`src/rtl/exu_div_ctime_ctl.sv`:
```
// ============================================================================
// exu_div_ctime_ctl -- constant-latency divide wrapper for the EXU
//
// Wraps the exu_div_ctl core so every divide completes exactly LATENCY cycles
// after issue (cycle 0), regardless of operand values or the core's
// small-number fast path.  The core result is captured when it arrives and is
// released with a one-cycle `finish` pulse at the target cycle.  If the core
// has not delivered by then, the wrapper waits for it and sets the sticky
// `overrun` flag.
//
// Optional feature macro: EXU_DIV_CTIME_RAND_PAD_EN
//   When defined, a 16-bit Fibonacci LFSR (taps 16/14/13/11, seed 16'hACE1)
//   adds 0..2**PAD_W-1 random cycles of padding to the target at each issue.
//
// Ports:
//   clk, rst_l                 clock, asynchronous active-low reset
//   scan_mode                  passed to the core
//   dec_tlu_fast_div_disable   disables the core's small-number fast path
//   dividend, divisor          32-bit operands
//   dp                         divide packet (valid / unsign / rem)
//   flush_lower                aborts an in-flight divide
//   valid_ff_e1                core's registered valid
//   finish_early               always 0
//   finish                     one-cycle result pulse at the target cycle
//   div_stall                  high while a divide is in progress
//   out                        result, held until the next finish
//   overrun                    sticky: core finished after the target cycle
//
// File also contains exu_div_pkg (div_pkt_t) and the exu_div_ctl core.
// ============================================================================

package exu_div_pkg;
    typedef struct packed {
        logic valid;
        logic unsign;
        logic rem;
    } div_pkt_t;
endpackage

// ----------------------------------------------------------------------------
// exu_div_ctl -- radix-2 restoring divider core
//   Full path: issue at cycle 0, 32 iterations in cycles 1..32, sign fix-up in
//   cycle 33, `finish` at cycle 34.  Fast path (both magnitudes < 256, nonzero
//   divisor, not disabled): `finish_early` at cycle 1.
//   Divide-by-zero: quotient all ones, remainder = dividend.  Signed overflow
//   (0x8000_0000 / -1): quotient 0x8000_0000, remainder 0.
// ----------------------------------------------------------------------------
module exu_div_ctl
    import exu_div_pkg::*;
(
    input  logic        clk,
    input  logic        rst_l,
    input  logic        scan_mode,
    input  logic        dec_tlu_fast_div_disable,
    input  logic [31:0] dividend,
    input  logic [31:0] divisor,
    input  div_pkt_t    dp,
    input  logic        flush_lower,
    output logic        valid_ff_e1,
    output logic        finish_early,
    output logic        finish,
    output logic        div_stall,
    output logic [31:0] out
);
    logic        busy, fast, neg_q, neg_r, want_rem, dvz;
    logic [5:0]  cnt;
    logic [31:0] rem_r, quo_r, dvs_r, dvd_r, res_r;
    logic [31:0] abs_a, abs_b;
    logic [7:0]  q8, r8;
    logic [32:0] rem_sh, diff;
    logic        start, fast_ok;
    logic        unused_scan;

    assign unused_scan = scan_mode;

    function automatic logic [31:0] fixup(input logic [31:0] q, input logic [31:0] r,
                                          input logic nq, input logic nr, input logic rm);
        if (rm) return nr ? -r : r;
        return nq ? -q : q;
    endfunction

    assign start   = dp.valid && !flush_lower && !busy;
    assign abs_a   = (!dp.unsign && dividend[31]) ? -dividend : dividend;
    assign abs_b   = (!dp.unsign && divisor[31])  ? -divisor  : divisor;
    assign fast_ok = !dec_tlu_fast_div_disable && (abs_b != '0) &&
                     (abs_a[31:8] == '0) && (abs_b[31:8] == '0);
    assign q8      = (abs_b[7:0] == '0) ? '0 : abs_a[7:0] / abs_b[7:0];
    assign r8      = (abs_b[7:0] == '0) ? '0 : abs_a[7:0] % abs_b[7:0];

    always_comb begin
        rem_sh = {rem_r, quo_r[31]};
        diff   = rem_sh - {1'b0, dvs_r};
    end

    always_ff @(posedge clk or negedge rst_l) begin
        if (!rst_l) begin
            busy        <= 1'b0;
            fast        <= 1'b0;
            neg_q       <= 1'b0;
            neg_r       <= 1'b0;
            want_rem    <= 1'b0;
            dvz         <= 1'b0;
            cnt         <= '0;
            rem_r       <= '0;
            quo_r       <= '0;
            dvs_r       <= '0;
            dvd_r       <= '0;
            res_r       <= '0;
            valid_ff_e1 <= 1'b0;
        end else begin
            valid_ff_e1 <= dp.valid && !flush_lower;
            if (flush_lower) begin
                busy <= 1'b0;
            end else if (start) begin
                busy     <= 1'b1;
                cnt      <= 6'd1;
                fast     <= fast_ok;
                rem_r    <= '0;
                quo_r    <= abs_a;
                dvs_r    <= abs_b;
                dvd_r    <= dividend;
                dvz      <= (divisor == '0);
                neg_q    <= !dp.unsign && (dividend[31] ^ divisor[31]);
                neg_r    <= !dp.unsign && dividend[31];
                want_rem <= dp.rem;
                if (fast_ok)
                    res_r <= fixup({24'd0, q8}, {24'd0, r8},
                                   !dp.unsign && (dividend[31] ^ divisor[31]),
                                   !dp.unsign && dividend[31], dp.rem);
            end else if (busy) begin
                if (fast || cnt == 6'd34) begin
                    busy <= 1'b0;
                end else begin
                    if (cnt <= 6'd32) begin
                        if (!diff[32]) begin
                            rem_r <= diff[31:0];
                            quo_r <= {quo_r[30:0], 1'b1};
                        end else begin
                            rem_r <= rem_sh[31:0];
                            quo_r <= {quo_r[30:0], 1'b0};
                        end
                    end else begin
                        res_r <= dvz ? (want_rem ? dvd_r : '1)
                                     : fixup(quo_r, rem_r, neg_q, neg_r, want_rem);
                    end
                    cnt <= cnt + 6'd1;
                end
            end
        end
    end

    assign finish       = busy && !fast && (cnt == 6'd34);
    assign finish_early = busy && fast;
    assign div_stall    = busy;
    assign out          = res_r;
endmodule

// ----------------------------------------------------------------------------
// exu_div_ctime_ctl -- fixed-latency wrapper
// ----------------------------------------------------------------------------
module exu_div_ctime_ctl
    import exu_div_pkg::*;
#(
    parameter int LATENCY = 36,
    parameter int PAD_W   = 3,
    parameter int CNT_W   = $clog2(LATENCY + 2**PAD_W) + 1
) (
    input  logic        clk,
    input  logic        rst_l,
    input  logic        scan_mode,
    input  logic        dec_tlu_fast_div_disable,
    input  logic [31:0] dividend,
    input  logic [31:0] divisor,
    input  div_pkt_t    dp,
    input  logic        flush_lower,
    output logic        valid_ff_e1,
    output logic        finish_early,
    output logic        finish,
    output logic        div_stall,
    output logic [31:0] out,
    output logic        overrun
);
    typedef enum logic [1:0] {IDLE, RUN, WAIT} state_t;

    state_t             state, state_nxt;
    logic [CNT_W-1:0]   cnt, tgt, tgt_issue;
    logic [31:0]        res_q, out_q, res_sel, core_out;
    logic               res_vld, overrun_q;
    logic               issue, fin, set_ov, latch;
    logic               core_finish, core_finish_early, core_done;
    logic               unused_core_stall;
    div_pkt_t           core_dp;

    assign issue = (state == IDLE) && dp.valid && !flush_lower;

    // A packet arriving while busy is dropped rather than handed to the core.
    always_comb begin
        core_dp       = dp;
        core_dp.valid = dp.valid && (state == IDLE);
    end

    exu_div_ctl u_core (
        .clk                      (clk),
        .rst_l                    (rst_l),
        .scan_mode                (scan_mode),
        .dec_tlu_fast_div_disable (dec_tlu_fast_div_disable),
        .dividend                 (dividend),
        .divisor                  (divisor),
        .dp                       (core_dp),
        .flush_lower              (flush_lower),
        .valid_ff_e1              (valid_ff_e1),
        .finish_early             (core_finish_early),
        .finish                   (core_finish),
        .div_stall                (unused_core_stall),
        .out                      (core_out)
    );

    assign core_done = core_finish || core_finish_early;

`ifdef EXU_DIV_CTIME_RAND_PAD_EN
    logic [15:0] lfsr;

    always_ff @(posedge clk or negedge rst_l) begin
        if (!rst_l) lfsr <= 16'hACE1;
        else        lfsr <= {lfsr[14:0], lfsr[15] ^ lfsr[13] ^ lfsr[12] ^ lfsr[10]};
    end

    assign tgt_issue = CNT_W'(LATENCY) + CNT_W'(lfsr[PAD_W-1:0]);
`else
    assign tgt_issue = CNT_W'(LATENCY);
`endif

    always_comb begin
        state_nxt = state;
        fin       = 1'b0;
        res_sel   = res_q;
        set_ov    = 1'b0;
        latch     = 1'b0;
        case (state)
            IDLE: if (issue) state_nxt = RUN;
            RUN: begin
                if (flush_lower) begin
                    state_nxt = IDLE;
                end else if (cnt == tgt) begin
                    if (res_vld) begin
                        fin       = 1'b1;
                        state_nxt = IDLE;
                    end else if (core_done) begin
                        // core landing exactly on the target cycle is bypassed
                        fin       = 1'b1;
                        res_sel   = core_out;
                        state_nxt = IDLE;
                    end else begin
                        set_ov    = 1'b1;
                        state_nxt = WAIT;
                    end
                end else if (core_done) begin
                    latch = 1'b1;
                end
            end
            WAIT: begin
                if (flush_lower) begin
                    state_nxt = IDLE;
                end else if (core_done) begin
                    fin       = 1'b1;
                    res_sel   = core_out;
                    state_nxt = IDLE;
                end
            end
            default: state_nxt = IDLE;
        endcase
    end

    always_ff @(posedge clk or negedge rst_l) begin
        if (!rst_l) begin
            state     <= IDLE;
            cnt       <= '0;
            tgt       <= '0;
            res_q     <= '0;
            res_vld   <= 1'b0;
            out_q     <= '0;
            overrun_q <= 1'b0;
        end else begin
            state <= state_nxt;
            // Loaded with 1 at issue so the counter reads k during cycle k.
            if (issue) begin
                cnt     <= CNT_W'(1);
                tgt     <= tgt_issue;
                res_vld <= 1'b0;
            end else if (state == RUN) begin
                cnt <= cnt + CNT_W'(1);
            end
            if (latch) begin
                res_q   <= core_out;
                res_vld <= 1'b1;
            end
            if (state != IDLE && state_nxt == IDLE)
                res_vld <= 1'b0;
            if (fin)
                out_q <= res_sel;
            if (set_ov)
                overrun_q <= 1'b1;
        end
    end

    // The new result is visible in the finish cycle itself and held after it.
    assign out          = fin ? res_sel : out_q;
    assign finish       = fin;
    assign finish_early = 1'b0;
    assign div_stall    = (state != IDLE);
    assign overrun      = overrun_q;
endmodule
```
`config.mk`:
```
export PLATFORM = asap7
export DESIGN_NAME = exu_div_ctime_ctl
export DESIGN_NICKNAME = d
export VERILOG_FILES = /design/src/rtl/exu_div_ctime_ctl.sv
export SDC_FILE = /design/constraint.sdc
export NUM_CORES = 1
export LEC_CHECK = 0
export ABC_AREA = 0
export BUFFER_PORTS_ARGS = -buffer_cell BUFx4_ASAP7_75t_R
export CAP_MARGIN = 20
export CELL_PAD_IN_SITES_DETAIL_PLACEMENT = 0
export CELL_PAD_IN_SITES_GLOBAL_PLACEMENT = 1
export CORE_ASPECT_RATIO = 0.8
export CORE_UTILIZATION = 55
export CORNER = BC
export DETAILED_ROUTE_END_ITERATION = 6
export GPL_TIMING_DRIVEN = 1
export PLACE_DENSITY_LB_ADDON = 0.12
export SETUP_SLACK_MARGIN = 2.0
export SYNTH_ARGS = -nofsm -noshare
export SYNTH_HDL_FRONTEND = slang
export SYNTH_SLANG_ARGS = --single-unit
```
`constraint.sdc`:
```
# times in ps, capacitances in fF
create_clock -name clk -period 2650 [get_ports clk]
set_clock_uncertainty 5 [all_clocks]
set_input_delay 530 -clock clk [delete_from_list [all_inputs] [get_ports clk]]
set_output_delay 530 -clock clk [all_outputs]
set_load 5 [all_outputs]
```
== Yosys cells after proc, flatten, opt, wreduce, memory -nomap -nowiden ==
Index checks and enable logic that the tools add are counted.
Operators by class
  reduce and logical (&&, ||, !) cells: 36
  $add $sub $neg: 9
  order comparisons: 1
  bitwise gates (word level): 2
  div/mod/pow operators: 2
  mux-type cells: 80
  equality and inequality tests: 7
Operator list (count)
  $mux W32: 32
  $neg A32 Y32: 4
  $neg A8 Y32: 2
  $pmux W32 S2: 1
  $logic_not A24 Y1: 2
  $sub A33 B32 Y33: 1
  $logic_not A32 Y1: 1
  $reduce_bool A32 Y1: 1
  $mux W1: 31
  $mux W6: 3
  $mux W8: 2
  $mux W2: 7
  $mux W7: 2
  $logic_and A1 B1 Y1: 13
  $div A8 B8 Y8: 1
  $logic_not A8 Y1: 1
  $mod A8 B8 Y8: 1
  $reduce_bool A2 Y1: 4
  $add A7 B1 Y7 const B: 1
  $eq A7 B6 Y1: 1
  $add A6 B1 Y6 const B: 1
  $eq A6 B6 Y1 const B: 1
  $le A6 B6 Y1 const B: 1
  $pmux W2 S3: 1
  other kinds (15): 22
Word-level totals
  bits of input ports: 72
  flip-flop bits (word level): 249

== Depth between registers and ports, before layout ==
Gate-level depths: netlist (run 1).
  depth after elaboration: 13
  gate-level depth with buffers: 58
  depth with buffers taken out: 52

== By module ==
Synthesis (run 1) repeated with hierarchy kept, for this count alone.
Second synthesis, totals
  cells, all modules: 2383
  area total of the unflattened synthesis: 319.054 um^2
By module, submodules not included
  exu_div_ctl: seq. area each 65.581 um^2, cells each 1807, times used 1, area an instance 241.620 um^2
  exu_div_ctime_ctl: seq. area each 28.810 um^2, cells each 576, times used 1, area an instance 77.434 um^2

== Least setup slack after synthesis (run 1) ==
OpenSTA, ideal clock, no wires.
  path kind: input to register
  start: input dividend[1]
  end: register u_core.res_r[12] (netlist: u_core.out[12])
  data required time: 2637.4 ps
  setup time: 7.6 ps
  setup slack: 894.9 ps
  data arrival time: 1742.5 ps
  cell stages on the path: 57
  cells stage by stage: BUFx6f OR4x1 OA211x2 XOR2x2 OA21x2 AOI21x1 FAx1 INVx1 FAx1 INVx1 AND3x2 AND2x2 XNOR2x2 FAx1 OA22x2 AOI21x1 OA211x2 XNOR2x2 [21 not listed] BUFx3 AND2x2 XNOR2x2 INVx1 FAx1 INVx1 OR4x1 AND4x1 AO211x2 OR3x1 BUFx6f AO21x1 OA211x2 OR4x2 OR4x1 AOI211x1 BUFx6f AOI22x1
Between the ends
  word-level cells in the longest chain between the ends: 10
RTL lines
  start: declaration: RTL line 172  | input logic [31:0] dividend,
  $neg A32 Y32: RTL line 83  | assign abs_a = (!dp.unsign && dividend[31]) ? -dividend : dividend;
  $mux W32 *: RTL line 83
  $mod A8 B8 Y8: RTL line 88  | assign r8 = (abs_b[7:0] == '0) ? '0 : abs_a[7:0] % abs_b[7:0];
  $mux W8: RTL line 88
  $neg A8 Y32: RTL line 78  | if (rm) return nr ? -r : r;
  $mux W32 (2 in a row): RTL line 78
  $mux W32: RTL line 79  | return nq ? -q : q;
  $mux W32: RTL line 126  | if (fast_ok)
  $mux W32: RTL line 114  | end else if (start) begin
  end signal: assignment: RTL line 127  | res_r <= fixup({24'd0, q8}, {24'd0, r8},
  end signal: assignment: RTL line 143  | res_r <= dvz ? (want_rem ? dvd_r : '1)
  end: declaration: RTL line 67  | logic [31:0] rem_r, quo_r, dvs_r, dvd_r, res_r;
Every way passes the cells marked *; elsewhere a longest branch is shown, timed or not. The select of a mux whose other input is x is not followed.
A chain may end at the register's enable or synchronous reset.

== Worst setup path in the final report (run 1) ==
  start: input divisor[0]
  end: register u_core.res_r[24] (netlist: u_core.out[24])
Between the ends
  word-level cells in the longest chain between the ends: 10
RTL lines
  start: declaration: RTL line 173  | input logic [31:0] divisor,
  $neg A32 Y32: RTL line 84  | assign abs_b = (!dp.unsign && divisor[31]) ? -divisor : divisor;
  $mux W32 *: RTL line 84
  $mod A8 B8 Y8 or $logic_not A8 Y1 (tied branches): RTL line 88, 87
  $mux W8: RTL line 88
  $neg A8 Y32: RTL line 78
  $mux W32 (2 in a row): RTL line 78
  $mux W32: RTL line 79
  $mux W32: RTL line 126
  $mux W32: RTL line 114
Marks and branches as above.

==> summary.txt, run 1 <==
Status: completed
Global-route wire length before repair: 10.5 mm
Yosys top cell area share: 0.319
Critical path endpoint: u_core.out[24]
WS Path Type: primary input to register
H-Tree Depth: 1
TritonCTS clock tree: done
Syn Inst Count: 2168
Slowest cell on crit path: NAND2x1
Largest net degree at the start of global routing: 113
CTS resizes: 0
Yosys Warn Count: 1
Die Span Y: 22.8 um
Slew Limit Headroom: 0.0982
Die area: 636 um2
Placer congestion estimate: 0.581
Postcts setup bufs: 0
Most common cell on crit path: FAx1
Nature of the critical path endpoint: register
Least-Margin Pin Slew: 289 ps
P&R area growth vs syn: 7.39%
Routed length on M4: 702 um
GRT Total Usage: 0.127
Reg-to-reg slack, setup: 1850 ps
Drt drc: 0
Vias in the first global route: 19107
Yosys top cell by area: DFFASRHQNx1
IO Port Bufs: 106
Post-placement cell count: 2569
Req. time, crit path: 2698 ps
Crit path DAT: 2022 ps
Worst r2r src: u_core.quo_r[31]
Leak: 195 nW
Detailed Routing Iterations Pass 1: 6
Cell area after synthesis: 296 um2
Ant. Diodes: 0
Reg-to-reg endpoint: u_core.rem_r[11]
M2 WL: 2.67 mm
Startpoint Class: primary input
Post-Route WL: 6.85 mm
Final period utilization: 0.745
TNS Setup: 0 ps
HPWL Detailed: 4.90 mm
Max-slew violation count: 0
RSZ-0062 raised after global routing: false
Fin nets: 2477
Sink Count: 249
Pwr/cell area: 2610 nW/um2
Sequential cell area fraction in the yosys report: 0.319
Initial Utilization: 0.557
Avg Cell Area, Syn: 0.137 um2
Clock Path Buffers: 3
Slowest stage delay, CP: 73 ps
Post-Layout Cell Count: 2595
Ys async rst share: 1.00
Final hold vios: 0
Post-layout min period: 1974 ps
DR vias/cell: 8.40
Flops & latches, synth: 249
Wire per inst: 2.64 um
Critical-path maximum fanout: 28
Peak supply drop: 1.21 mV
Max Cap Viol: 0
Setup WS pre-CTS: 645 ps
Fraction of layout cells with a size suffix above 1: 0.365
I/O pin total: 109
Congestion Overflow GR: 0
Die width: 27.9 um
Ys flop type: DFFASRHQNx1
Max Freq: 507 MHz
Top cells by area, synth: DFFASRHQNx1 32%, XNOR2x2 9.6%, AO21x1 5.3%
Core ar.: 532 um2
FF-to-FF path depth: 30
Worst skew pair latency: 68 ps
Critical path launch point: divisor[0]
Initial DRC Count: 579
Root buffer cell: BUFx8
Most frequent cells in the layout: 249 x DFFASRHQNx1, 249 x TIEHIx1, 180 x AO21x1
DR vias: 21797
Cell variety after synth: 56
Fin worst setup slack: 676 ps
Setup violators final: 0
Hold Path Class: register to register
Num rows: 76
WL M3: 3.36 mm
Hold Buf Count CTS: 0
CTS buffer count: 15
Clock transition at path regs: 17 ps
Post-DRT Antenna Nets: 0
## metrics by stage
stage / hold slack (ps) / utilization / instance area [um2] / power, mW
finish: 32.3 / 0.598 / 318 / 0.831
global route: 34.0 / 0.598 / 318 / 0.857
CTS: 32.6 / 0.598 / 318 / 0.830
detailed placement: 32.4 / 0.587 / 312 / 0.724
global placement: 32.2 / 0.587 / 312 / 0.719
floorplan: 30.9 / - / 307 / 0.680
## cell usage after synthesis, types with 30 or more instances
cell type / instances
NOR2x1: 55
BUFx2: 139
OA21x2: 144
DFFASRHQNx1: 249
INVx1: 134
OR2x2: 69
NAND2x1: 115
AOI21x1: 90
AND3x1: 89
OAI22x1: 30
AND2x2: 132
XNOR2x2: 178
OR3x1: 103
MAJx2: 43
OAI21x1: 36
AO21x1: 180
OA211x2: 76
XOR2x2: 42
## logic make-up (layout without fill, tap and decap cells)
family                   after synthesis  in the layout  synth area share
buffers and inverters                298            286            0.0641
adder cells (fa/ha/maj)               53             53            0.0259
other                                  2            250          0.000295
AO/OA/AOI/OAI                        699            699             0.270
AND/OR/NAND/NOR                      643            643             0.199
flip-flops                           249            249             0.319
XOR/XNOR                             224            224             0.121
## cell type report
cell class	instances	area, um2
clock buffer	19	4.87
clock inverter	7	1.12
fill	2913	214
inverter	138	6.11
multi-input combinational	1619	183
sequential	249	94.4
tap	191	5.57
tie	250	10.9
timing repair buffer	122	12.3
## power breakdown
group	internal (mW)	leakage [nW]	switching, mW
sequential	0.175	30.0	0.0532
combinational	0.283	160	0.214
clock	0.0530	5.37	0.0539
## worst min-delay path by stage
stage	endpoint	from	slack (ps)	cells past startpoint
2_1_floorplan	overrun	overrun	31	1
3_3_place_gp	out_q[5]	out_q[5]	32	1
3_5_place_dp	out_q[18]	out_q[18]	32	1
4_1_cts	out_q[4]	out_q[4]	33	1
5_1_grt	overrun	overrun	34	1
6_report	out_q[4]	out_q[4]	32	1
## worst max-delay path: cells and delay by family
kind	cells	cell delay, ps
simple gates	18	535
compound gates	14	335
buf+inv	9	216
fa+ha+maj	8	215
xor+xnor	5	135
## registers in the layout (all words and copies together) (netlist names), 2 cells and up
signal and flops:
cnt 7, u_core.cnt 6, res_q 32, u_core.quo_r 32, state 2, u_core.out 32
u_core.dvs_r 32, out_q 32, u_core.rem_r 32, u_core.dvd_r 32
## per-layer routing
metal / share of wire / global-route usage / vias to the layer above
M6: 0 / 0 / 0
M1: - / - / 7780
M5: 0.017 / 0.0139 / 0
M3: 0.49 / 0.263 / 1416
M2: 0.39 / 0.323 / 12490
M4: 0.10 / 0.0180 / 111
M7: 0 / 0 / -
(Power assumes the default switching activity.)
==> run 2, diff against run 1 <==
--- a/config.mk
+++ b/config.mk
@@ -11,7 +11,7 @@
 export CELL_PAD_IN_SITES_DETAIL_PLACEMENT = 0
 export CELL_PAD_IN_SITES_GLOBAL_PLACEMENT = 1
 export CORE_ASPECT_RATIO = 0.8
-export CORE_UTILIZATION = 55
+export CORE_UTILIZATION = 51
 export CORNER = BC
 export DETAILED_ROUTE_END_ITERATION = 6
 export GPL_TIMING_DRIVEN = 1
==> constraint.sdc (replaced) <==
# times in ps, capacitances in fF
create_clock -name clk -period 1890 [get_ports clk]
set_clock_uncertainty 5 [all_clocks]
set_input_delay 378 -clock clk [delete_from_list [all_inputs] [get_ports clk]]
set_output_delay 378 -clock clk [all_outputs]
set_load 5 [all_outputs]
==> run 2 against run 1 <==
Against the previous run:
- die area is 7.2% higher
- design area is 0.37% higher
- register-to-register slack got worse by 750 ps
==> summary.txt, run 2 (synthesis results as in run 1) <==
M4 usage: 0.0169
Final hold vios: 0
Post-DRT Antenna Nets: 0
Startpoint Class: primary input
Most used routing layer: M2
Hold Path Class: register to register
Hold Buf Count CTS: 0
Root buffer cell: BUFx8
Post-layout min period: 1697 ps
M3 Usage GRT: 0.238
Die Span Y: 23.6 um
Finished Cell Area: 319 um2
Status: completed
Part of the power in registers: 0.273
DR vias/cell: 8.28
Worst skew pair latency: 69 ps
Clock power share: 0.133
RSZ-0062 raised after global routing: false
CP top delay family: simple AND/OR/NAND/NOR gates
WS Path Type: primary input to register
Drt drc: 0
P&R area growth vs syn: 7.79%
Initial Utilization: 0.516
Most frequent cells in the layout: 249 x DFFASRHQNx1, 249 x TIEHIx1, 180 x AO21x1
Die width: 28.9 um
Post-placement cell count: 2580
Post-Layout Cell Count: 2607
Congestion Overflow GR: 0
Slowest stage delay, CP: 44 ps
Placer congestion estimate: 0.580
Leak: 196 nW
Internal power: 720 uW
Tot Pwr: 1.17 mW
Core ar.: 574 um2
Clock transition at path regs: 14 ps
TNS Setup: 0 ps
Area after DPL: 313 um2
Post-Route WL: 6.99 mm
Hold slack: 32.4 ps
Crit path buf inv count: 10
Most common cell on crit path: FAx1
Num rows: 79
Initial DRC Count: 615
Critical-path maximum fanout: 28
Pwr/cell area: 3670 nW/um2
Req. time, crit path: 1941 ps
Nature of the critical path endpoint: register
Postcts setup bufs: 0
Clock Path Buffers: 3
Global-route wire length before repair: 10.5 mm
Ant. Diodes: 0
Crit path DAT: 1749 ps
Final period utilization: 0.898
Peak supply drop: 1.66 mV
IO Port Bufs: 106
M2 Resource Use GR: 0.316
Fraction of layout cells with a size suffix above 1: 0.366
Vias in the first global route: 18508
Detailed Routing Iterations Pass 1: 4
P_sw: 453 uW
Max Freq: 589 MHz
CTS buffer count: 15
HPWL Detailed: 5.01 mm
Die area: 682 um2
Power share of the combinational group: 0.594
Max-slew violation count: 0
Max Cap Viol: 0
H-Tree Depth: 1
CTS resizes: 0
GRT Total Usage: 0.120
Sink Count: 249
Fin nets: 2482
I/O pin total: 109
Setup violators final: 0
Largest net degree at the start of global routing: 111
Wire per inst: 2.68 um
Least-Margin Pin Slew: 205 ps
DR vias: 21581
Slowest cell on crit path: FAx1
TritonCTS clock tree: done
Slew Limit Headroom: 0.360
Sw Ratio: 0.386
## run 2: changes by cell type in the layout (fill, tap and decap cells not counted), sizes merged
cell,change
BUF,+4
INV,+1
## run 2: routing by layer
layer,wire [um],part of all wire
M6,0,0
M2,2850,0.41
M3,3370,0.48
M5,106,0.015
M7,0,0
M4,658,0.094
## run 2: through the flow
stage,utilization,setup slack (ps)
after floorplan,-,287
after global placement,0.545,162
after detailed placement,0.545,153
after CTS,0.556,215
after global routing,0.557,156
final,0.557,193
## run 2: final timing paths
kind                            cells past startpoint               end        startpoint  slack (ps)
worst max-delay path                               55    u_core.out[24]        divisor[0]         193
worst min-delay path                                1          out_q[4]          out_q[4]          32
worst max register to register                     30  u_core.rem_r[12]  u_core.quo_r[31]        1099
worst min register to register                      1          out_q[4]          out_q[4]          32
max in group asynchronous                           4         res_q[15]             rst_l        1323
min in group asynchronous                           1  u_core.dvs_r[11]             rst_l         311
## run 2: worst register-to-register path: cells and delay by family (launching register included)
kind	cells	stage delay, ps
compound gates	10	220
simple gates	8	205
fa+ha+maj	9	198
xor+xnor	2	69
flops	1	65
buf+inv	1	13
## run 2: final cells by class
class | instances | area (um2)
Inverter | 138 | 6.11
Tap cell | 198 | 5.77
Sequential cell | 249 | 94.4
Fill cell | 3080 | 254
Timing Repair Buffer | 127 | 13.0
Clock inverter | 8 | 1.28
Tie cell | 250 | 10.9
Multi-Input combinational cell | 1619 | 183
Clock buffer | 18 | 5.02
## run 2: power by group through the flow
stage / sequential (mW) / clock, mW / combinational, mW
final: 0.320 / 0.156 / 0.697
after global routing: 0.324 / 0.163 / 0.721
after CTS: 0.320 / 0.158 / 0.693
after detailed placement: 0.325 / 0 / 0.692
after global placement: 0.324 / 0 / 0.687
after floorplan: 0.295 / 0 / 0.658
==> run 3, diff against run 2 <==
--- a/config.mk
+++ b/config.mk
@@ -16,6 +16,7 @@
 export DETAILED_ROUTE_END_ITERATION = 6
 export GPL_TIMING_DRIVEN = 1
 export PLACE_DENSITY_LB_ADDON = 0.12
+export RECOVER_POWER = 50
 export SETUP_SLACK_MARGIN = 2.0
 export SYNTH_ARGS = -nofsm -noshare
 export SYNTH_HDL_FRONTEND = slang
==> run 3 against run 2 <==
Against the previous run:
- sequential power barely moved
- fmax hardly changed
- combinational power barely moved
- register-to-register slack hardly changed
- utilization down 0.066 points
- global-route usage is the same
- design area down 0.12%
- flip-flop and latch count unchanged
- total power barely moved
- routed wire length hardly changed
- largest power group unchanged
- highest routed layer unchanged
==> summary.txt, run 3 (synthesis results as in run 1) <==
Status: completed
Clock transition at path regs: 14 ps
Global-route wire length before repair: 10.5 mm
Vias in the first global route: 18508
IO Port Bufs: 106
Detailed Routing Iterations Pass 1: 4
Core ar.: 574 um2
I/O pin total: 109
Internal power: 720 uW
Power share of the combinational group: 0.593
Reg-to-reg endpoint: u_core.rem_r[12]
Postcts setup bufs: 0
WS Path Type: primary input to register
Hold Buf Count CTS: 0
Slowest stage delay, CP: 44 ps
Pwr/cell area: 3680 nW/um2
Max-slew violation count: 0
DR vias: 21597
Critical path endpoint: u_core.out[24]
Reg-to-reg slack, setup: 1099 ps
Nature of the critical path endpoint: register
Leak: 196 nW
Root buffer cell: BUFx8
Routed length on M4: 651 um
Most frequent cells in the layout: 249 x DFFASRHQNx1, 249 x TIEHIx1, 180 x AO21x1
WL M3: 3.38 mm
Setup violators final: 0
TritonCTS clock tree: done
Fin nets: 2482
Fraction of layout cells with a size suffix above 1: 0.366
Startpoint Class: primary input
CTS resizes: 0
Worst r2r src: u_core.quo_r[31]
Worst Hold Depth: 1
Hold Path Class: register to register
Ant. Diodes: 0
Slew Limit Headroom: 0.0643
Clock power share: 0.133
Sink Count: 249
P_sw: 453 uW
Max Freq: 589 MHz
M2 WL: 2.85 mm
Least-Margin Pin Slew: 299 ps
H-Tree Depth: 1
Initial DRC Count: 664
Critical path launch point: divisor[0]
Sw Ratio: 0.386
Die area: 682 um2
Crit path DAT: 1749 ps
GRT Total Usage: 0.120
Wire per inst: 2.68 um
Peak supply drop: 1.66 mV
FF-to-FF path depth: 30
Post-layout util: 0.556
Part of the power in registers: 0.273
Clock Path Buffers: 3
Final period utilization: 0.898
Num rows: 79
TNS Setup: 0 ps
Initial Utilization: 0.516
Max Cap Viol: 0
CTS buffer count: 15
Req. time, crit path: 1941 ps
Post-Route WL: 6.99 mm
Slowest cell on crit path: FAx1
Die width: 28.9 um
Critical-path maximum fanout: 28
Congestion Overflow GR: 0
Worst skew pair latency: 69 ps
Largest net degree at the start of global routing: 111
RSZ-0062 raised after global routing: false
Placer congestion estimate: 0.580
Final hold vios: 0
Post-layout min period: 1698 ps
Most common cell on crit path: FAx1
Drt drc: 0
P&R area growth vs syn: 7.66%
HPWL Detailed: 5.01 mm
Post-DRT Antenna Nets: 0
Die Span Y: 23.6 um
DR vias/cell: 8.28
[run 3: cell count changes in the layout (fill, tap and decap cells not counted)]
cell / delta
BUFx2: +4
BUFx5: -1
BUFx6f: -1
BUFx16f: -1
BUFx3: -1
[run 3: area by class of cell]
cell class / count / area (um2)
Multi-Input combinational cell: 1619 / 183
Clock buffer: 18 / 5.02
Inverter: 138 / 6.11
Tap cell: 198 / 5.77
Fill cell: 3085 / 255
Sequential cell: 249 / 94.4
Timing Repair Buffer: 127 / 12.6
Tie cell: 250 / 10.9
Clock inverter: 8 / 1.28
[run 3: metrics by stage]
step	power (mW)	worst slack, ps	cells	hold WS, ps	area (um2)
finish	1.17	192	2607	32.5	319
global placement	1.01	162	2580	32.3	313
detailed placement	1.02	153	2580	32.3	313
global route	1.21	156	2607	33.6	319
CTS	1.17	215	2606	32.8	319
floorplan	0.954	287	2416	30.9	307
[run 3: critical path: cells and delay by family]
family,cells,cell delay (ps)
adder cells (fa/ha/maj),8,216
AO/OA/AOI/OAI,14,296
buffers and inverters,10,213
XOR/XNOR,5,135
AND/OR/NAND/NOR,18,467
[run 3: worst min-delay path by stage]
stage,slack (ps),end,start
finish,33,out_q[4],out_q[4]
global placement,32,overrun,overrun
global route,34,out_q[7],out_q[7]
detailed placement,32,out_q[19],out_q[19]
CTS,33,out_q[31],out_q[31]
floorplan,31,overrun,overrun
[run 3: power groups by stage]
stage / registers (mW) / clock network [mW] / logic (mW)
6_report: 0.321 / 0.156 / 0.696
5_1_grt: 0.325 / 0.163 / 0.720
4_1_cts: 0.320 / 0.158 / 0.693
3_5_place_dp: 0.325 / 0 / 0.692
3_3_place_gp: 0.324 / 0 / 0.687
2_1_floorplan: 0.295 / 0 / 0.658
[run 3: per-layer routing]
layer	vias up	global-route usage	part of all wire
M7	-	0	0
M6	0	0	0
M5	0	0.0126	0.015
M4	98	0.0169	0.093
M3	1248	0.238	0.48
M2	12459	0.316	0.41
M1	7792	-	-
